<file path="config.mk">
export PLATFORM = asap7
export DESIGN_NAME = sys_cmd_master
export DESIGN_NICKNAME = d
export VERILOG_FILES = /design/src/rtl/sys_cmd_pkg.sv /design/src/rtl/sys_cmd_frame_rom.sv /design/src/rtl/sys_cmd_master.sv
export SDC_FILE = /design/constraint.sdc
export NUM_CORES = 1
export LEC_CHECK = 0
export ABC_CLOCK_PERIOD_IN_PS = 980
export BUFFER_PORTS_ARGS = -buffer_cell BUFx2_ASAP7_75t_R
export CORE_ASPECT_RATIO = 0.8
export CORE_UTILIZATION = 60
export CORNER = WC
export DETAILED_ROUTE_END_ITERATION = 12
export PLACE_DENSITY = 0.95
export SLEW_MARGIN = 40
export SYNTH_ARGS = -nofsm -noshare
export SYNTH_HDL_FRONTEND = slang
export SYNTH_SLANG_ARGS = --single-unit
</file>
<file path="constraint.sdc">
# times in ps, capacitances in fF
create_clock -name clk -period 980 [get_ports clk]
set_input_delay 98 -clock clk [delete_from_list [all_inputs] [get_ports clk]]
set_output_delay 98 -clock clk [all_outputs]
set_load 3 [all_outputs]
</file>
<file path="src/rtl/sys_cmd_pkg.sv">
// Shared types and constants for the UART command master: FSM states,
// command type encodings and frame header bytes.
package sys_cmd_pkg;

    typedef enum logic [1:0] {
        ST_IDLE     = 2'd0,
        ST_SEND     = 2'd1,
        ST_WAIT_RSP = 2'd2,
        ST_DONE     = 2'd3
    } state_t;

    typedef enum logic [1:0] {
        CMD_RF_WR   = 2'b00,
        CMD_RF_RD   = 2'b01,
        CMD_ALU_OP  = 2'b10,
        CMD_ALU_NOP = 2'b11
    } cmd_type_t;

    localparam logic [7:0] HDR_RF_WR   = 8'hAA;
    localparam logic [7:0] HDR_RF_RD   = 8'hBB;
    localparam logic [7:0] HDR_ALU_OP  = 8'hCC;
    localparam logic [7:0] HDR_ALU_NOP = 8'hDD;

endpackage

</file>
<file path="src/rtl/sys_cmd_frame_rom.sv">
// Combinational frame table: selects the frame byte at a given index and
// reports the frame length and expected response byte count per command.
module sys_cmd_frame_rom
    import sys_cmd_pkg::*;
#(
    parameter int WIDTH = 8
) (
    input  cmd_type_t         cmd_type,
    input  logic [1:0]        idx,
    input  logic [3:0]        addr,
    input  logic [WIDTH-1:0]  a,
    input  logic [WIDTH-1:0]  b,
    input  logic [3:0]        fun,
    output logic [WIDTH-1:0]  frame_byte,
    output logic [2:0]        frame_len,
    output logic [1:0]        rsp_cnt
);

    always_comb begin
        frame_byte = '0;
        frame_len  = 3'd1;
        rsp_cnt    = 2'd0;
        unique case (cmd_type)
            CMD_RF_WR: begin
                frame_len = 3'd3;
                rsp_cnt   = 2'd0;
                case (idx)
                    2'd0:    frame_byte = WIDTH'(HDR_RF_WR);
                    2'd1:    frame_byte = WIDTH'(addr);
                    default: frame_byte = a;
                endcase
            end
            CMD_RF_RD: begin
                frame_len = 3'd2;
                rsp_cnt   = 2'd1;
                frame_byte = (idx == 2'd0) ? WIDTH'(HDR_RF_RD) : WIDTH'(addr);
            end
            CMD_ALU_OP: begin
                frame_len = 3'd4;
                rsp_cnt   = 2'd2;
                case (idx)
                    2'd0:    frame_byte = WIDTH'(HDR_ALU_OP);
                    2'd1:    frame_byte = a;
                    2'd2:    frame_byte = b;
                    default: frame_byte = WIDTH'(fun);
                endcase
            end
            CMD_ALU_NOP: begin
                frame_len = 3'd2;
                rsp_cnt   = 2'd2;
                frame_byte = (idx == 2'd0) ? WIDTH'(HDR_ALU_NOP) : WIDTH'(fun);
            end
        endcase
    end

endmodule

</file>
<file path="src/rtl/sys_cmd_master.sv">
// Command master: serialises a latched command as a UART frame and gathers
// the response bytes. Optional response timeout under SYS_CMD_TIMEOUT_EN.
//
// state    | meaning
// IDLE     | ready for a command
// SEND     | presenting frame bytes to the transmitter
// WAIT_RSP | collecting response bytes from the receiver
// DONE     | one-cycle completion pulse with result
module sys_cmd_master
    import sys_cmd_pkg::*;
#(
    parameter int WIDTH          = 8,
    parameter int TIMEOUT_CYCLES = 4096
) (
    input  logic               clk,
    input  logic               rst,
    input  logic               cmd_valid,
    output logic               cmd_ready,
    input  logic [1:0]         cmd_type,
    input  logic [3:0]         cmd_addr,
    input  logic [WIDTH-1:0]   cmd_a,
    input  logic [WIDTH-1:0]   cmd_b,
    input  logic [3:0]         cmd_fun,
    output logic [WIDTH-1:0]   tx_data,
    output logic               tx_valid,
    input  logic               tx_ready,
    input  logic [WIDTH-1:0]   rx_data,
    input  logic               rx_valid,
    output logic [2*WIDTH-1:0] rsp_data,
    output logic               rsp_valid,
    output logic               rsp_timeout,
    output logic               busy
);

    state_t             state, next_state;
    logic [1:0]         byte_cnt;
    cmd_type_t          typ_q;
    logic [3:0]         addr_q;
    logic [WIDTH-1:0]   a_q;
    logic [WIDTH-1:0]   b_q;
    logic [3:0]         fun_q;
    logic [2*WIDTH-1:0] rsp_buf;
    logic [2*WIDTH-1:0] rsp_next;
    logic [WIDTH-1:0]   frame_byte;
    logic [2:0]         frame_len;
    logic [1:0]         rsp_cnt;
    logic               tx_last;
    logic               rx_last;
    logic               to_expire;

    sys_cmd_frame_rom #(.WIDTH(WIDTH)) u_frame_rom (
        .cmd_type   (typ_q),
        .idx        (byte_cnt),
        .addr       (addr_q),
        .a          (a_q),
        .b          (b_q),
        .fun        (fun_q),
        .frame_byte (frame_byte),
        .frame_len  (frame_len),
        .rsp_cnt    (rsp_cnt)
    );

    assign cmd_ready = (state == ST_IDLE);
    assign busy      = (state != ST_IDLE);
    assign tx_valid  = (state == ST_SEND);
    assign tx_data   = (state == ST_SEND) ? frame_byte : '0;
    assign rsp_valid = (state == ST_DONE);
    assign tx_last   = ({1'b0, byte_cnt} == (frame_len - 3'd1));
    assign rx_last   = (byte_cnt == (rsp_cnt - 2'd1));

`ifdef SYS_CMD_TIMEOUT_EN
    localparam int TO_W = (TIMEOUT_CYCLES > 2) ? $clog2(TIMEOUT_CYCLES) : 1;
    logic [TO_W-1:0] to_cnt;

    // A byte arriving on the expiry cycle takes priority over the timeout.
    assign to_expire = (state == ST_WAIT_RSP) && !rx_valid &&
                       (to_cnt == TO_W'(TIMEOUT_CYCLES - 1));

    always_ff @(posedge clk) begin
        if (rst) begin
            to_cnt      <= '0;
            rsp_timeout <= 1'b0;
        end else begin
            rsp_timeout <= to_expire;
            if (state != ST_WAIT_RSP || rx_valid)
                to_cnt <= '0;
            else
                to_cnt <= to_cnt + 1'b1;
        end
    end
`else
    logic unused_timeout_cfg;
    assign unused_timeout_cfg = (TIMEOUT_CYCLES > 0);
    assign to_expire          = 1'b0;
    assign rsp_timeout        = 1'b0;
`endif

    always_comb begin
        rsp_next = rsp_buf;
        if (state == ST_WAIT_RSP && rx_valid) begin
            if (byte_cnt[0])
                rsp_next[2*WIDTH-1:WIDTH] = rx_data;
            else
                rsp_next[WIDTH-1:0] = rx_data;
        end
    end

    always_comb begin
        next_state = state;
        unique case (state)
            ST_IDLE:     if (cmd_valid) next_state = ST_SEND;
            ST_SEND:     if (tx_ready && tx_last)
                             next_state = (rsp_cnt != 2'd0) ? ST_WAIT_RSP : ST_DONE;
            ST_WAIT_RSP: if (rx_valid && rx_last) next_state = ST_DONE;
                         else if (to_expire)      next_state = ST_IDLE;
            ST_DONE:     next_state = ST_IDLE;
        endcase
    end

    always_ff @(posedge clk) begin
        if (rst) begin
            state    <= ST_IDLE;
            byte_cnt <= 2'd0;
            typ_q    <= CMD_RF_WR;
            addr_q   <= '0;
            a_q      <= '0;
            b_q      <= '0;
            fun_q    <= '0;
            rsp_buf  <= '0;
            rsp_data <= '0;
        end else begin
            state   <= next_state;
            rsp_buf <= rsp_next;
            case (state)
                ST_IDLE: if (cmd_valid) begin
                    typ_q    <= cmd_type_t'(cmd_type);
                    addr_q   <= cmd_addr;
                    a_q      <= cmd_a;
                    b_q      <= cmd_b;
                    fun_q    <= cmd_fun;
                    byte_cnt <= 2'd0;
                    rsp_buf  <= '0;
                end
                ST_SEND:     if (tx_ready) byte_cnt <= tx_last ? 2'd0 : byte_cnt + 2'd1;
                ST_WAIT_RSP: if (rx_valid) byte_cnt <= byte_cnt + 2'd1;
                default: ;
            endcase
            // Published result only changes when a command completes.
            if (next_state == ST_DONE)
                rsp_data <= rsp_next;
        end
    end

endmodule
</file>
<file path="asap7_excerpts/config.mk">
# Some lines of asap7/config.mk
# A value set with ?= is a default, which the design's own settings replace.
export DONT_USE_CELLS          = *x1p*_ASAP7* *xp*_ASAP7*
export DONT_USE_CELLS          += SDF* ICG*
export MIN_ROUTING_LAYER       ?= M2
export MIN_CLK_ROUTING_LAYER   ?= M4
export MAX_ROUTING_LAYER       ?= M7
</file>
<file path="asap7_excerpts/tech.lef">
# Some lines of asap7/lef/asap7_tech_1x_201209.lef
LAYER M2
  TYPE ROUTING ;
  DIRECTION HORIZONTAL ;
  WIDTH 0.018 ;
  PITCH 0.045 0.036 ;
END M2
LAYER M3
  TYPE ROUTING ;
  DIRECTION VERTICAL ;
  PITCH 0.036 ;
  WIDTH 0.018 ;
END M3
LAYER M4
  TYPE ROUTING ;
  DIRECTION HORIZONTAL ;
  PITCH 0.048 ;
  WIDTH 0.024 ;
END M4
LAYER M5
  TYPE ROUTING ;
  DIRECTION VERTICAL ;
  PITCH 0.048 ;
  WIDTH 0.024 ;
END M5
LAYER M6
  TYPE ROUTING ;
  DIRECTION HORIZONTAL ;
  PITCH 0.064 ;
  WIDTH 0.032 ;
END M6
LAYER M7
  TYPE ROUTING ;
  DIRECTION VERTICAL ;
  PITCH 0.064 ;
  WIDTH 0.032 ;
  TYPE ROUTING ;
  DIRECTION VERTICAL ;
END M7
# Some lines of asap7/lef/asap7sc7p5t_28_R_1x_220121a.lef
SITE asap7sc7p5t
  CLASS CORE ;
  SIZE 0.054 BY 0.270 ;
END asap7sc7p5t
</file>
<file path="asap7_excerpts/setRC.tcl">
# Some lines of asap7/setRC.tcl
# Resistance in kohm and capacitance in fF, per um of wire. Final timing uses extracted values instead.
set_layer_rc -layer M2 -resistance 4.62311E-02 -capacitance 1.84542E-01
set_layer_rc -layer M3 -resistance 3.63251E-02 -capacitance 1.53955E-01
set_layer_rc -layer M4 -resistance 2.03083E-02 -capacitance 1.89434E-01
set_layer_rc -layer M5 -resistance 1.93005E-02 -capacitance 1.71593E-01
set_layer_rc -layer M6 -resistance 1.18619E-02 -capacitance 1.76146E-01
set_layer_rc -layer M7 -resistance 1.25311E-02 -capacitance 1.47030E-01
set_wire_rc -signal -resistance 3.23151E-02 -capacitance 1.73323E-01
set_wire_rc -clock -resistance 5.13971E-02 -capacitance 1.44549E-01
</file>
<file path="asap7_excerpts/cells.lib">
/* Excerpt of the cell library that the flow read, with its values unchanged. Cells: for some kinds
   of gate, the type with the most total area after synthesis (run 1). Some cells of the worst setup
   path after layout (run 1) are included. Delay tables are given for some arcs of that path, cut to
   the rows and columns near its slews and loads. Where several tables fit an arc's edges, the
   slowest sets its delay; tables that set no delay on this path are left out. Units and nominal
   conditions, the same in each file, are given once. Everything else is left out. */
/* asap7/lib/NLDM/asap7sc7p5t_AO_RVT_SS_nldm_211120.lib.gz */
library (asap7sc7p5t_AO_RVT_SS_nldm_211120) {
  delay_model : table_lookup;
  capacitive_load_unit (1,ff);
  leakage_power_unit : "1pW";
  time_unit : "1ps";
  voltage_unit : "1V";
  input_threshold_pct_fall : 50;
  input_threshold_pct_rise : 50;
  nom_temperature : 100;
  nom_voltage : 0.63;
  output_threshold_pct_fall : 50;
  output_threshold_pct_rise : 50;
  slew_lower_threshold_pct_fall : 10;
  slew_lower_threshold_pct_rise : 10;
  slew_upper_threshold_pct_fall : 90;
  slew_upper_threshold_pct_rise : 90;
  operating_conditions (PVT_0P63V_100C) {
    process : 1;
    temperature : 100;
    voltage : 0.63;
  }
  lu_table_template (delay_template_7x7_x1) {
    variable_1 : input_net_transition;
    variable_2 : total_output_net_capacitance;
  }
  cell (AOI211x1_ASAP7_75t_R) {
    area : 0.17496;
    leakage_power () {
      value : 1473.67;
    }
    pin (Y) {
      direction : output;
      function : "(!A1 * !B * !C) + (!A2 * !B * !C)";
    }
    pin (A1) {
      direction : input;
      capacitance : 0.760731;
    }
    pin (A2) {
      direction : input;
      capacitance : 0.842862;
    }
    pin (B) {
      direction : input;
      capacitance : 0.820116;
    }
    pin (C) {
      direction : input;
      capacitance : 0.904409;
    }
  }
  cell (AOI21x1_ASAP7_75t_R) {
    area : 0.11664;
    pin (Y) {
      direction : output;
      function : "(!A1 * !B) + (!A2 * !B)";
      timing () {
        related_pin : "B";
        timing_sense : negative_unate;
        timing_type : combinational;
        when : "(A1 * !A2)";
        cell_rise (delay_template_7x7_x1) {
          index_1 ("10, 20, 40");
          index_2 ("0.36, 0.72, 1.44");
          values ( \
            "14.0341, 16.4854, 21.2389", \
            "17.0664, 19.4792, 24.1901", \
            "21.4104, 24.5949, 30.3571" \
          );
        }
      }
    }
    pin (A1) {
      direction : input;
      capacitance : 1.02945;
    }
    pin (A2) {
      direction : input;
      capacitance : 0.885352;
    }
    pin (B) {
      direction : input;
      capacitance : 1.06635;
    }
  }
}
/* asap7/lib/NLDM/asap7sc7p5t_INVBUF_RVT_SS_nldm_220122.lib.gz */
library (asap7sc7p5t_INVBUF_RVT_SS_nldm_211120) {
  lu_table_template (delay_template_7x7_x1) {
    variable_1 : input_net_transition;
    variable_2 : total_output_net_capacitance;
  }
  cell (BUFx2_ASAP7_75t_R) {
    area : 0.0729;
    leakage_power () {
      value : 1885.9;
    }
    pin (Y) {
      direction : output;
      function : "A";
    }
    pin (A) {
      direction : input;
      capacitance : 0.5065;
    }
  }
  cell (BUFx3_ASAP7_75t_R) {
    area : 0.08748;
    pin (Y) {
      direction : output;
      function : "A";
      timing () {
        related_pin : "A";
        timing_sense : positive_unate;
        timing_type : combinational;
        cell_fall (delay_template_7x7_x1) {
          index_1 ("40, 80");
          index_2 ("1.44, 2.88, 5.76");
          values ( \
            "37.0392, 40.4033, 46.0787", \
            "47.6339, 51.3206, 57.2445" \
          );
        }
      }
    }
    pin (A) {
      direction : input;
      capacitance : 0.587707;
    }
  }
  cell (INVx1_ASAP7_75t_R) {
    area : 0.04374;
    pin (Y) {
      direction : output;
      function : "!A";
      timing () {
        related_pin : "A";
        timing_sense : negative_unate;
        timing_type : combinational;
        cell_rise (delay_template_7x7_x1) {
          index_1 ("20, 40");
          index_2 ("2.88, 5.76, 11.52");
          values ( \
            "29.3156, 47.7034, 84.4857", \
            "36.9058, 55.3468, 92.0173" \
          );
        }
      }
    }
    pin (A) {
      direction : input;
      capacitance : 0.578766;
    }
  }
}
/* asap7/lib/NLDM/asap7sc7p5t_OA_RVT_SS_nldm_211120.lib.gz */
library (asap7sc7p5t_OA_RVT_SS_nldm_211120) {
  lu_table_template (delay_template_7x7_x1) {
    variable_1 : input_net_transition;
    variable_2 : total_output_net_capacitance;
  }
  cell (OA211x2_ASAP7_75t_R) {
    area : 0.11664;
    leakage_power () {
      value : 2244.72;
    }
    pin (Y) {
      direction : output;
      function : "(A1 * B * C) + (A2 * B * C)";
    }
    pin (A1) {
      direction : input;
      capacitance : 0.452518;
    }
    pin (A2) {
      direction : input;
      capacitance : 0.481403;
    }
    pin (B) {
      direction : input;
      capacitance : 0.364942;
    }
    pin (C) {
      direction : input;
      capacitance : 0.375156;
    }
  }
  cell (OA21x2_ASAP7_75t_R) {
    area : 0.10206;
    pin (Y) {
      direction : output;
      function : "(A1 * B) + (A2 * B)";
      timing () {
        related_pin : "B";
        timing_sense : positive_unate;
        timing_type : combinational;
        when : "(A1 * !A2)";
        cell_fall (delay_template_7x7_x1) {
          index_1 ("40, 80");
          index_2 ("1.44, 2.88");
          values ( \
            "37.3183, 41.8519", \
            "47.5286, 52.336" \
          );
        }
      }
    }
    pin (A1) {
      direction : input;
      capacitance : 0.513005;
    }
    pin (A2) {
      direction : input;
      capacitance : 0.542924;
    }
    pin (B) {
      direction : input;
      capacitance : 0.531608;
    }
  }
}
/* asap7/lib/NLDM/asap7sc7p5t_SEQ_RVT_SS_nldm_220123.lib */
library (asap7sc7p5t_SEQ_RVT_SS_nldm_220123) {
  lu_table_template (delay_template_7x7) {
    variable_1 : input_net_transition;
    variable_2 : total_output_net_capacitance;
  }
  cell (DFFHQNx1_ASAP7_75t_R) {
    area : 0.2916;
    leakage_power () {
      value : 3148.24;
    }
    pin (QN) {
      direction : output;
      function : "IQN";
      timing () {
        related_pin : "CLK";
        timing_sense : non_unate;
        timing_type : rising_edge;
        cell_fall (delay_template_7x7) {
          index_1 ("40, 80");
          index_2 ("1.44, 2.88");
          values ( \
            "89.5065, 102.591", \
            "100.137, 113.216" \
          );
        }
      }
    }
    pin (CLK) {
      direction : input;
      capacitance : 0.446638;
    }
    pin (D) {
      direction : input;
      capacitance : 0.524726;
    }
    ff (IQN,IQNN) {
      clocked_on : "CLK";
      next_state : "!D";
    }
  }
}
/* asap7/lib/NLDM/asap7sc7p5t_SIMPLE_RVT_SS_nldm_211120.lib.gz */
library (asap7sc7p5t_SIMPLE_RVT_SS_nldm_211120) {
  lu_table_template (delay_template_7x7_x1) {
    variable_1 : input_net_transition;
    variable_2 : total_output_net_capacitance;
  }
  cell (NAND2x1_ASAP7_75t_R) {
    area : 0.08748;
    leakage_power () {
      value : 1019.9;
    }
    pin (Y) {
      direction : output;
      function : "(!A) + (!B)";
      timing () {
        related_pin : "A";
        timing_sense : negative_unate;
        timing_type : combinational;
        cell_fall (delay_template_7x7_x1) {
          index_1 ("80, 160");
          index_2 ("0.72, 1.44");
          values ( \
            "23.3257, 28.7459", \
            "28.8695, 36.6375" \
          );
        }
      }
    }
    pin (A) {
      direction : input;
      capacitance : 0.924899;
    }
    pin (B) {
      direction : input;
      capacitance : 0.924444;
    }
  }
  cell (OR4x1_ASAP7_75t_R) {
    area : 0.10206;
    pin (Y) {
      direction : output;
      function : "(A) + (B) + (C) + (D)";
      timing () {
        related_pin : "D";
        timing_sense : positive_unate;
        timing_type : combinational;
        cell_fall (delay_template_7x7_x1) {
          index_1 ("10, 20");
          index_2 ("0.72, 1.44");
          values ( \
            "57.9101, 64.2198", \
            "59.705, 66.0229" \
          );
        }
      }
    }
    pin (A) {
      direction : input;
      capacitance : 0.553988;
    }
    pin (B) {
      direction : input;
      capacitance : 0.50988;
    }
    pin (C) {
      direction : input;
      capacitance : 0.505853;
    }
    pin (D) {
      direction : input;
      capacitance : 0.524946;
    }
  }
}
</file>
# The excerpt's cells in the synthesized netlist (run 1)
# synth_cells_by_type
lib_cell	n	total_area_um2
DFFHQNx1	62	18.079
BUFx2	52	3.791
NAND2x1	41	3.587
OA211x2	27	3.149
AOI211x1	16	2.799
OA21x2	16	1.633
INVx1	32	1.400
AOI21x1	4	0.467
OR4x1	3	0.306
BUFx3	2	0.175
types not in the excerpt (21)	118	11.708
all cells	373	47.093

# Cell delays on the worst setup path of the routed design (run 1)
# Extracted parasitics: loads include the wires, and delays are computed at the effective capacitance, not at the whole load.
# layout_launch
path_type	reg2out
launch_clock_arrival_ps	94.2
# layout_path_arcs
lib_cell	pins	edges	wire_delay_in_ps	input_transition_ps	fanout	load_cap_fF	cell_delay_ps	t_out_ps
DFFHQNx1	CLK -> QN	rise -> fall	0.0	51.0	4	2.83	105.0	199.2
BUFx3	A -> Y	fall -> fall	0.1	54.8	7	5.47	49.2	248.5
INVx1	A -> Y	fall -> rise	0.8	27.7	11	8.53	67.6	317.0
NAND2x1	A -> Y	rise -> fall	1.2	131.3	2	1.17	31.2	349.3
OA21x2	B -> Y	fall -> fall	0.1	45.7	1	0.58	36.0	385.4
AO32x1	A3 -> Y	fall -> fall	0.0	16.4	1	0.65	47.0	432.4
OR4x1	D -> Y	fall -> fall	0.1	19.9	1	1.16	63.5	496.0
AOI21x1	B -> Y	fall -> rise	0.1	28.8	1	0.69	21.5	517.5
BUFx2	A -> Y	rise -> rise	0.1	34.3	1	3.22	41.0	558.6
# layout_capture
arrival_time_ps	559.0
required_time_ps	882.0
slack_ps	323.0

==> results, run 1 <==
- The headroom to the max-slew limit is approximately two fifths.
- The startpoint identified for the worst hold timing path is rx_data[2].
- The total via count in the routed design is 3,374.
- The number of antenna diodes in the final layout is 0.
- The area growth from synthesis to layout is 10.06%.
- The number of standard cells after synthesis is ~370.
- The worst hold path was traced through 3 stages.
- At the worst endpoint, the arrival time is approximately 560 ps.
- The first routing iteration left 76 violations.
- The core region is 76.95 µm².
- The height of the chip is 9.924 µm.
- The critical path depth in cells is 8.
- The final count of pins violating max slew is 0.
- The number of buffers and inverters on the critical path is 3.
- At the end of routability-driven placement, the weighted congestion stood at ~0.58.
- The endpoint identified for the worst register-to-register timing path is rsp_data[9]$_SDFFE_PP0P_.
- The length of the first detailed-routing pass in iterations is 4.
- The top cell types in the final layout, fill and taps aside, are BUFx2, DFFHQNx1, NAND2x1.
- The beginning of the worst register-to-register path is byte_cnt[1]$_SDFFE_PP0P_.
- On the critical path the largest part of the delay comes from buffers and inverters.
- The areal power density over the cells is about 2500 nW/µm².
- For this run, the number of Yosys warnings is 1.
- For this block, the routed nets add up to between 900 and 1000 µm of wire.
- The path type of the worst setup path is register to output port.
- Entering global routing, the biggest net connects 44 pins.
- The clock slew seen by the registers of the worst setup and hold paths is around 51 ps.
- The worst-case IR drop observed on VDD is around 0.00077 V.
- The maximum frequency from static timing analysis is between 1500 and 2000 MHz.
- The worst setup path is launched from a register.
- The DRC violations left is 0.
- The total nets after synthesis is around 410.
- The root buffer selected by CTS is BUFx2.
- The leakage power is 642.3 nW.
- The via-per-instance ratio is between 7 and 8.
- The flow ran to the end, and the final reports show no timing, DRC or antenna violations.
- The clock tree from TritonCTS is built.
- The end point of the worst hold path is rsp_buf[10]$_SDFF_PP0_.
- Across every metal layer, demand over resource in global routing totals 9.539%.
- The net count of the finished layout is 443.
- The most common cell after layout, fill and taps aside is BUFx2.
- Across the run, the number of max-cap violations was 0.
- For this configuration, the core starts out at a cell density of between 60% and 70%.
- The count of final hold-check violations came to 0.
- After layout, the minimum clock period comes to around 660 ps.
- Hold repair after CTS inserted 0 buffers.
- The post-place instance area is 49.76 µm².
- The sequential fraction of the synthesis area is about two fifths.
- Counting flops and latches in the post-synthesis netlist gives between 60 and 70.
- The dominant cell type by area after synthesis is DFFHQNx1.
- The wire length of the first global-routing pass is 1443 µm.
- For this run the aggregate overflow at the end of global routing stands at 0.
- The count of input and output buffers is between 60 and 70.
- The class of the worst hold path is primary input to register.
- The register-to-register path setup slack is approximately 380 ps.
- The area share of the largest cell type after synthesis is a little under two fifths.
- The final worst clock skew is just under 10 ps.
- Gates resized during post-CTS repair numbered 0.
- For the worst-skew pair, the clock arrives at the later sink with an insertion delay of roughly 95 ps.
- The clock tree synthesis step divided the H-tree into 3 levels.
- Setup violations remaining at the end of the flow were counted as 0.
- Ranked by total cell area, the synthesized netlist is headed by DFFHQNx1, BUFx2, NAND2x1, OA211x2, AOI211x1.
- The mean area per synthesized cell is 0.1263 µm².
- The number of ports placed on the die boundary is between 60 and 70.
- The worst register-to-register path has a depth of 9.
- The post-route netlist has about two fifths of its cells at a drive strength greater than 1.
- The fraction of the cycle the final worst path needs is 67.04%.
- The overall die area is between 100 and 150 µm².
- Walking the worst path, the cells encountered are BUFx3, INVx1, NAND2x1, OA21x2, AO32x1, OR4x1, AOI21x1, BUFx2.
- The total negative slack for setup checks is 0 ps.
- The via count of the first global-routing pass is slightly above 3k.
- The endpoint class of the critical path is an output port.
- The data required time at the worst endpoint is just under 900 ps.
- Counting every sink on the clock net gives between 60 and 70.
- The number of clock buffers inserted by TritonCTS is 9.
- After routing the design area is between 50 and 60 µm².
- Dividing the detail-routed wire length by the instance count gives a little under 2 µm.
- The horizontal die dimension is around 12 µm.
- The peak fanout along the critical path is 11.
- Summed over all nets, the half-perimeter wirelength after detailed placement is ~660 µm.
- For the pin with the worst max-slew slack, the measured transition is around 190 ps.
- The clock passes through at most 2 buffers.
- The count of different cell masters after synthesis is 31.
- Setup repair after global routing left no endpoint under its margin.
- The site row count is 29.
- On the worst path, the slowest cell contributes a delay of approximately 100 ps.
- The number of routed nets with antenna violations is 0.
- The setup fix buffers added after clock tree synthesis is 0.
- The critical-path cell with the highest stage delay is DFFHQNx1.
- The summed instance area of the synthesized netlist is around 47 µm².
## area by class of cell
class                           instances  area, µm²
Fill cell                             379      25.12
Multi-Input combinational cell        220      23.07
Timing Repair Buffer                   76      5.686
Sequential cell                        62      18.09
Tie cell                                1    0.04374
Tap cell                               58      1.691
Inverter                               34      1.560
Clock buffer                           15      1.618
Clock inverter                          1    0.07290
## per-stage QoR
step | hold slack, ps | instances | worst slack, ps | total power [mW] | util (%)
detailed placement | 85.42 | 447 | 354.0 | 0.08684 | 64.66
finish | 37.26 | 467 | 323.0 | 0.1278 | 67.36
CTS | 37.01 | 463 | 280.2 | 0.1276 | 66.86
global route | 29.93 | 467 | 293.9 | 0.1309 | 67.36
global placement | 85.78 | 442 | 381.9 | 0.08662 | 64.06
floorplan | 82.62 | 373 | 511.3 | 0.08503 | -
## worst max path at each step
stage	start	to
after CTS	byte_cnt[1]$_SDFFE_PP0P_	tx_data[1]
after global routing	byte_cnt[1]$_SDFFE_PP0P_	tx_data[1]
after detailed placement	byte_cnt[1]$_SDFFE_PP0P_	rsp_data[9]$_SDFFE_PP0P_
final	byte_cnt[1]$_SDFFE_PP0P_	tx_data[1]
after global placement	byte_cnt[1]$_SDFFE_PP0P_	rsp_data[2]$_SDFFE_PP0P_
after floorplan	byte_cnt[1]$_SDFFE_PP0P_	tx_data[1]
## worst register-to-register path, stage delays in order, from the launching register on
cell      delay (ps)
DFFHQNx1         105
BUFx3             49
INVx1             68
AND3x1            69
AO32x1            42
AO21x1            57
BUFx3             54
BUFx3             40
NAND2x2           48
AOI211x1          37
## report_power, final
group / leakage, nW / internal, mW / switching (mW)
registers: 164 / 0.0616 / 0.00276
logic: 450 / 0.00991 / 0.00981
clock network: 28.4 / 0.0224 / 0.0207
## per-layer routing
layer | wire length, µm | vias to the layer above | track usage [%] | share of wire [%]
M7 | 0 | - | 0 | 0
M6 | 0 | 0 | 0 | 0
M5 | 39 | 0 | 3.376 | 4.3
M4 | 105 | 61 | 3.438 | 12
M3 | 420 | 277 | 17.13 | 47
M2 | 337 | 1734 | 22.97 | 37
M1 | - | 1302 | - | -
## synthesized netlist by cell type
cell type,number
OAI22x1,3
DFFHQNx1,62
NAND2x1,41
OAI21x1,11
XOR2x2,1
AO32x1,6
AO22x1,2
OR2x2,10
AND3x1,21
AOI211x1,16
NAND2x2,1
OR3x1,3
AOI21x1,4
BUFx3,2
AND2x2,11
OA33x2,1
BUFx2,52
OA22x2,1
TIELOx1,1
OR4x1,3
AND4x1,2
AO21x1,15
BUFx6f,1
OA211x2,27
NOR2x1,21
AO221x1,3
OA21x2,16
OR3x2,1
INVx3,2
BUFx12f,1
INVx1,32
## sequential cells by signal, indices dropped and copies added, names as in the netlist
| name | count |
|---|---|
| rsp_buf | 16 |
| rsp_data | 16 |
| a_q | 8 |
| b_q | 8 |
| addr_q | 4 |
| fun_q | 4 |
| byte_cnt | 2 |
| state | 2 |
| typ_q | 2 |
## logic make-up (layout without fill, tap and decap cells)
logic type	after synthesis	count (layout)	synth area share (%)
AO/OA/AOI/OAI	105	105	27.12
XOR/XNOR	1	1	0.3406
buffers and inverters	90	126	12.57
flip-flops	62	62	38.39
other	1	1	0.09288
AND/OR/NAND/NOR	114	114	21.49
(Power assumes the default switching activity.)
==> run 2: changes to the inputs <==
- ABC_CLOCK_PERIOD_IN_PS: 980 -> 670
- CORE_UTILIZATION: 60 -> 56
- PLACE_DENSITY: 0.95 -> 0.93
- clock period: 980 -> 670 ps (I/O delays scaled with it)
==> results, run 2 (synthesized netlist as in run 1, its figures left out) <==
- Result of the run: complete, no violations (unchanged).
- The final instance area is 51.31 µm² (was 51.83 µm²).
- The combinational group share of total power is 17.5% (was 15.8%).
- The headroom to the max-slew limit is 40.87% (was 41.72%).
- The portion of total power attributed to sequential cells was 54.7% (was 50.5%).
- The final worst clock skew came to 9.193 ps (was 9.845 ps).
- The startpoint of the most critical setup path is typ_q[1]$_SDFFE_PP0P_ (was byte_cnt[1]$_SDFFE_PP0P_).
- The critical-path cell with the highest stage delay is DFFHQNx1 (unchanged).
- Leading registers by flop count: rsp_buf x16, rsp_data x16 (unchanged).
- The DRC violations left was 0 (unchanged).
- The gate family responsible for the most delay along the worst path is flip-flops (was buffers and inverters).
- The data arrival time of the critical path is 541 ps (was 559 ps).
- The clock latency reported for the late side of the worst-skew pair was 90 ps (was 95 ps).
- The leakage power is 626.6 nW (was 642.3 nW).
- The total negative slack for setup checks came to 0 ps (unchanged).
- The areal power density over the cells is 3353 nW/µm² (was 2466 nW/µm²).
- The site row count is 30 (was 29).
- Cells along the critical path: INVx1, NAND2x1, OA21x2, OAI22x1, OA21x2, BUFx2 (was BUFx3, INVx1, NAND2x1, OA21x2, AO32x1, OR4x1, AOI21x1, BUFx2).
- The sort of element at the start of the critical path is a register (unchanged).
- The initial core utilization is 56.97% (was 61.20%).
- The DRC marker count from the first detailed-route iteration is 103 (was 76).
- The horizontal die dimension came to 12.25 µm (was 11.91 µm).
- The end point of the worst hold path was rsp_buf[12]$_SDFF_PP0_ (was rsp_buf[10]$_SDFF_PP0_).
- The area growth from synthesis to layout was 8.948% (was 10.06%).
- The post-cts repair resize count is 0 (unchanged).
- The number of cells on the worst reg-to-reg path was 7 (was 9).
- The core area is 82.67 µm² (was 76.95 µm²).
- The detailed-route wire length per cell is 1.884 µm (was 1.934 µm).
- The number of levels the H-tree was split into came to 3 (unchanged).
- The setup fix buffers added after clock tree synthesis came to 0 (unchanged).
- The via count of the first global-routing pass is 3,033 (was 3,119).
- The remaining global-route overflow is 0 (unchanged).
- The count of final hold-check violations came to 0 (unchanged).
- The height of the chip is 10.20 µm (was 9.924 µm).
- The maximum clock path buffer count is 2 (unchanged).
- The clock tree from TritonCTS is built (unchanged).
- The count of input and output buffers was 66 (unchanged).
- The final count of pins violating max slew is 0 (unchanged).
- The path type of the worst setup path is register to output port (unchanged).
- The via-per-instance ratio is 7.067 (was 7.225).
- The longest individual stage delay on the worst path was 163 ps (was 105 ps).
- The number of ports placed on the die boundary was 68 (unchanged).
- The number of maximum-capacitance constraint violations was 0 (unchanged).
- The startpoint of the worst hold path is rx_data[4] (was rx_data[2]).
- The largest net degree at the start of global routing came to 31 (was 44).
- The total detailed-routing wirelength came to 878 µm (was 903 µm).
- The root buffer selected by CTS is BUFx2 (unchanged).
- The weighted congestion at the end of routability-driven global placement is 0.5524 (was 0.5834).
- The most common cell after layout, fill and taps aside is BUFx2 (unchanged).
- The length of the first detailed-routing pass in iterations is 4 (unchanged).
- The fraction of final layout cells sized beyond drive strength 1 is 39.90% (was 40.59%).
- The total via count in the routed design is 3,293 (was 3,374).
- The detailed-placement wirelength estimate is 646.7 µm (was 662.9 µm).
- The post-place instance area came to 50.17 µm² (was 49.76 µm²).
- The number of clock buffers inserted by TritonCTS is 9 (unchanged).
- The endpoint class of the critical path is an output port (unchanged).
- Highest-count cells in the layout ignoring fill and taps: BUFx2, DFFHQNx1, NAND2x1 (unchanged).
- For this run, the top clock speed supported by timing is 1644 MHz.
- The wire length of the first global-routing pass came to 1405 µm (was 1443 µm).
- The number of routed nets with antenna violations is 0 (unchanged).
- The class of the worst hold path is primary input to register (unchanged).
- The clock slew seen by the registers of the worst setup and hold paths was 48 ps (was 51 ps).
- The peak fanout along the critical path is 15 (was 11).
- The worst hold path cell count is 3 (unchanged).
- The time the final worst path needs with I/O delays and setup is 608.3 ps.
- The internal portion of total power is 0.1240 mW (was 0.09394 mW).
- The overall routing resource usage is 8.784% (was 9.539%).
- RSZ-0062 raised after global routing: false (unchanged).
- The capture point of the worst reg-to-reg path is rsp_data[5]$_SDFFE_PP0P_ (was rsp_data[9]$_SDFFE_PP0P_).
- The fraction of the cycle the final worst path needs is between 90 and 100%.
- The cell repeated most along the worst path is OA21x2.
- The largest vdd supply drop is 0.001126 V (was 0.0007684 V).
- The fraction of power spent switching nets is 27.54% (was 25.99%).
- The number of diodes is 0 (unchanged).
- The final net count is 443 (unchanged).
- The overall die area came to 125.0 µm² (was 118.1 µm²).
- The slew at the pin with the worst max-slew slack is 189.2 ps (was 186.5 ps).
- The data required time at the worst endpoint was 603 ps (was 882 ps).
- The relative contribution of the clock network to total power is 27.8% (was 33.7%).
- The net switching component of the power is 0.04737 mW (was 0.03322 mW).
- The count of endpoints failing setup in the final report is 0 (unchanged).
- The post-cts hold buffer count came to 0 (unchanged).
- The number of buffers and inverters on the critical path is 2 (was 3).
- The register-to-register path setup slack came to 140 ps (was 380 ps).
- The beginning of the worst register-to-register path is typ_q[0]$_SDFFE_PP0P_ (was byte_cnt[1]$_SDFFE_PP0P_).
- The count of clock tree sinks came to 62 (unchanged).
## run 2: cell count changes in the layout (fill, tap and decap cells not counted), sizes merged
cell | before | now
BUF | 91 | 88
## run 2: worst max path at each step
| stage | end | slack (ps) | depth (start not counted) |
|---|---|---|---|
| 4_1_cts | tx_data[3] | 68 | 6 |
| 6_report | tx_data[3] | 62 | 6 |
| 2_1_floorplan | tx_data[1] | 232 | 7 |
| 5_1_grt | tx_data[3] | 46 | 6 |
| 3_3_place_gp | rsp_data[2]$_SDFFE_PP0P_ | 130 | 6 |
| 3_5_place_dp | rsp_data[4]$_SDFFE_PP0P_ | 115 | 6 |
## run 2: worst register-to-register path: cells and delay by family (launching register included)
family / cells / stage delay [ps]
DFF: 1 / 154
AOI/OAI and AO/OA: 3 / 120
and+or+nand+nor: 2 / 115
buffers and inverters: 2 / 112
## run 2: layer usage
metal / global-route usage, % / wire [µm] / vias to the layer above
M2: 21.23 / 348 / 1669
M6: 0 / 0 / 0
M4: 2.746 / 96 / 57
M3: 15.90 / 392 / 268
M5: 3.144 / 40 / 0
M7: 0 / 0 / -
M1: - / - / 1299
## run 2: power by group through the flow
stage,logic (mW),clock network (mW),registers (mW)
6_report,0.0300,0.0479,0.0941
5_1_grt,0.0313,0.0503,0.0943
4_1_cts,0.0299,0.0476,0.0940
3_5_place_dp,0.0298,0,0.0976
3_3_place_gp,0.0288,0,0.0979
2_1_floorplan,0.0281,0,0.0961
## run 2: final cells by class
type | count | area, µm²
timing repair buffer | 76 | 5.686
fill | 419 | 31.36
tap | 60 | 1.750
tie | 1 | 0.04374
clock buffer | 12 | 1.050
inverter | 34 | 1.560
sequential | 62 | 18.08
multi-input combinational | 220 | 23.07
clock inverter | 1 | 0.07290
## run 2: stage by stage
step	worst slack [ps]	hold WS [ps]	utilization, %	total power, mW	cells
floorplan	232.3	79.29	-	0.1241	373
global placement	130.2	86.31	59.93	0.1267	446
detailed placement	115.1	86.63	60.69	0.1273	453
CTS	67.76	9.364	62.05	0.1715	466
global route	45.53	6.809	62.06	0.1759	466
finish	61.74	8.916	62.06	0.1720	466
==> run 3: changes to the inputs <==
- CORE_UTILIZATION: 56 -> 40
- PLACE_DENSITY: 0.93 -> unset
- PLACE_DENSITY_LB_ADDON: unset -> 0.12
- RECOVER_POWER: unset -> 25
==> results, run 3 (synthesized netlist as in run 1, its figures left out) <==
- Result of the run: complete, no violations (unchanged).
- The detailed-route wire length per cell is 1.971 µm (was 1.884 µm).
- The largest vdd supply drop was 0.001030 V (was 0.001126 V).
- The fraction of final layout cells sized beyond drive strength 1 was 40.82% (was 39.90%).
- The beginning of the worst register-to-register path is typ_q[1]$_SDFFE_PP0P_ (was typ_q[0]$_SDFFE_PP0P_).
- The post-placement setup slack is 163.0 ps (was 115.1 ps).
- The fraction of the cycle the final worst path needs is 89.60% (was 90.78%).
- The number of cells on the worst reg-to-reg path is 6 (was 7).
- The number of clock buffers inserted by TritonCTS came to 9 (unchanged).
- The height of the chip is 11.71 µm (was 10.20 µm).
- RSZ-0062 raised after global routing: false (unchanged).
- The detailed-placement wirelength estimate is 707.5 µm (was 646.7 µm).
- The maximum clock path buffer count is 2 (unchanged).
- The weighted congestion at the end of routability-driven global placement is 0.5356 (was 0.5524).
- The peak fanout along the critical path is 15 (unchanged).
- The number of diodes is 0 (unchanged).
- The clock slew seen by the registers of the worst setup and hold paths came to 32 ps (was 48 ps).
- The initial core utilization is 41.20% (was 56.97%).
- The via-per-instance ratio was 6.678 (was 7.067).
- The startpoint of the most critical setup path is typ_q[1]$_SDFFE_PP0P_ (unchanged).
- The horizontal die dimension is 14.13 µm (was 12.25 µm).
- The headroom to the max-slew limit is 44.50% (was 40.87%).
- The total negative slack for setup checks is 0 ps (unchanged).
- The leakage power is 652.6 nW (was 626.6 nW).
- The minimum setup slack in the final design is 69.70 ps (was 61.74 ps).
- Leading registers by flop count: rsp_buf x16, rsp_data x16 (unchanged).
- The count of final hold-check violations is 0 (unchanged).
- The DRC marker count from the first detailed-route iteration is 77 (was 103).
- The number of levels the H-tree was split into is 3 (unchanged).
- The register-to-register path setup slack is 154 ps (was 140 ps).
- The number of routed nets with antenna violations came to 0 (unchanged).
- The number of maximum-capacitance constraint violations is 0 (unchanged).
- The time the final worst path needs with I/O delays and setup came to 600.3 ps (was 608.3 ps).
- The critical path capture point is tx_data[3] (unchanged).
- The via count of the first global-routing pass came to 3,104 (was 3,033).
- The DRC violations left is 0 (unchanged).
- The most common cell after layout, fill and taps aside was BUFx2 (unchanged).
- The final worst clock skew is 6.687 ps (was 9.193 ps).
- The length of the first detailed-routing pass in iterations was 3 (was 4).
- The total detailed-routing wirelength is 954 µm (was 878 µm).
- The overall die area was 165.4 µm² (was 125.0 µm²).
- The final count of pins violating max slew is 0 (unchanged).
- The remaining global-route overflow came to 0 (unchanged).
- The capture point of the worst reg-to-reg path was rsp_data[3]$_SDFFE_PP0P_ (was rsp_data[5]$_SDFFE_PP0P_).
- The slew at the pin with the worst max-slew slack is 177.6 ps (was 189.2 ps).
- The root buffer selected by CTS is BUFx4 (was BUFx2).
- The maximum frequency from static timing analysis was 1666 MHz (was 1644 MHz).
- The data required time at the worst endpoint came to 603 ps (about the same).
- The core area is 114.3 µm² (was 82.67 µm²).
- The wire length of the first global-routing pass is 1523 µm (was 1405 µm).
- The class of the worst hold path is primary input to register (unchanged).
- The largest net degree at the start of global routing is 29 (was 31).
- The endpoint class of the critical path was an output port (unchanged).
- The setup fix buffers added after clock tree synthesis came to 0 (unchanged).
- The clock tree from TritonCTS is built (unchanged).
- The number of ports placed on the die boundary was 68 (unchanged).
- The site row count is 35 (was 30).
- The path type of the worst setup path was register to output port (unchanged).
- The count of endpoints failing setup in the final report came to 0 (unchanged).
- The post-cts repair resize count is 0 (unchanged).
- The smallest hold slack is 15.43 ps (was 8.916 ps).
- The count of input and output buffers was 66 (unchanged).
- The clock latency reported for the late side of the worst-skew pair is 91 ps (was 90 ps).
- The count of clock tree sinks is 62 (unchanged).
- The areal power density over the cells came to 3797 nW/µm² (was 3353 nW/µm²).
- The data arrival time of the critical path is 533 ps (was 541 ps).
- Highest-count cells in the layout ignoring fill and taps: BUFx2, DFFHQNx1, NAND2x1 (unchanged).
- The area growth from synthesis to layout is 12.29% (was 8.948%).
- The sort of element at the start of the critical path is a register (unchanged).
- The overall routing resource usage was 7.425% (was 8.784%).
- The total via count in the routed design is 3,232 (was 3,293).
- The post-cts hold buffer count is 0 (unchanged).
- The post-layout total power came to 0.2008 mW (was 0.1720 mW).
- The final net count came to 448 (was 443).
- The fill cell total of the finished layout came to 617 (was 419).
-- run 3: final cells by class --
type                    count  area, µm²  area share [%]
clock buffers              13      1.837           3.474
multi-input cells         220      23.05           43.59
clock inverters             3     0.2479          0.4687
inverters                  34      1.560           2.950
tie cells                   1    0.04374         0.08271
well taps                  70      2.041           3.860
flip-flops and latches     62      18.08           34.19
repair buffers             81      6.022           11.39
-- run 3: critical path: stages (launching register included) --
cell and delay [ps]:
DFFHQNx1 154, INVx1 90, NAND2x1 56, OA21x2 45
OAI22x1 17, OA21x2 43, BUFx2 36
-- run 3: how the worst min path moves through the flow --
stage	from	end	slack (ps)	cells past startpoint
2_1_floorplan	rx_data[2]	rsp_buf[10]$_SDFF_PP0_	79	2
3_3_place_gp	rsp_data[13]$_SDFFE_PP0P_	rsp_data[13]$_SDFFE_PP0P_	87	1
3_5_place_dp	rsp_data[0]$_SDFFE_PP0P_	rsp_data[0]$_SDFFE_PP0P_	87	1
4_1_cts	rx_data[5]	rsp_buf[13]$_SDFF_PP0_	14	3
5_1_grt	rx_data[0]	rsp_buf[8]$_SDFF_PP0_	12	3
6_report	rx_data[5]	rsp_buf[13]$_SDFF_PP0_	15	3
-- run 3: layer usage --
layer	GRT usage, %	wire length, µm
M2	18.92	443
M3	12.06	383
M4	3.675	85
M5	2.193	40
M6	0	0
M7	0	0
-- run 3: where the power goes --
part           total [mW]  switching [mW]  internal [mW]
clock              0.0760          0.0328         0.0432
combinational      0.0307          0.0153         0.0149
sequential         0.0941         0.00348         0.0905
-- run 3: stage by stage --
| step | instance area, µm² | utilization (%) | std cells |
|---|---|---|---|
| floorplan | 47.09 | - | 373 |
| global placement | 50.05 | 43.79 | 459 |
| detailed placement | 50.86 | 44.49 | 468 |
| CTS | 52.94 | 46.31 | 484 |
| global route | 52.88 | 46.26 | 484 |
| finish | 52.88 | 46.26 | 484 |
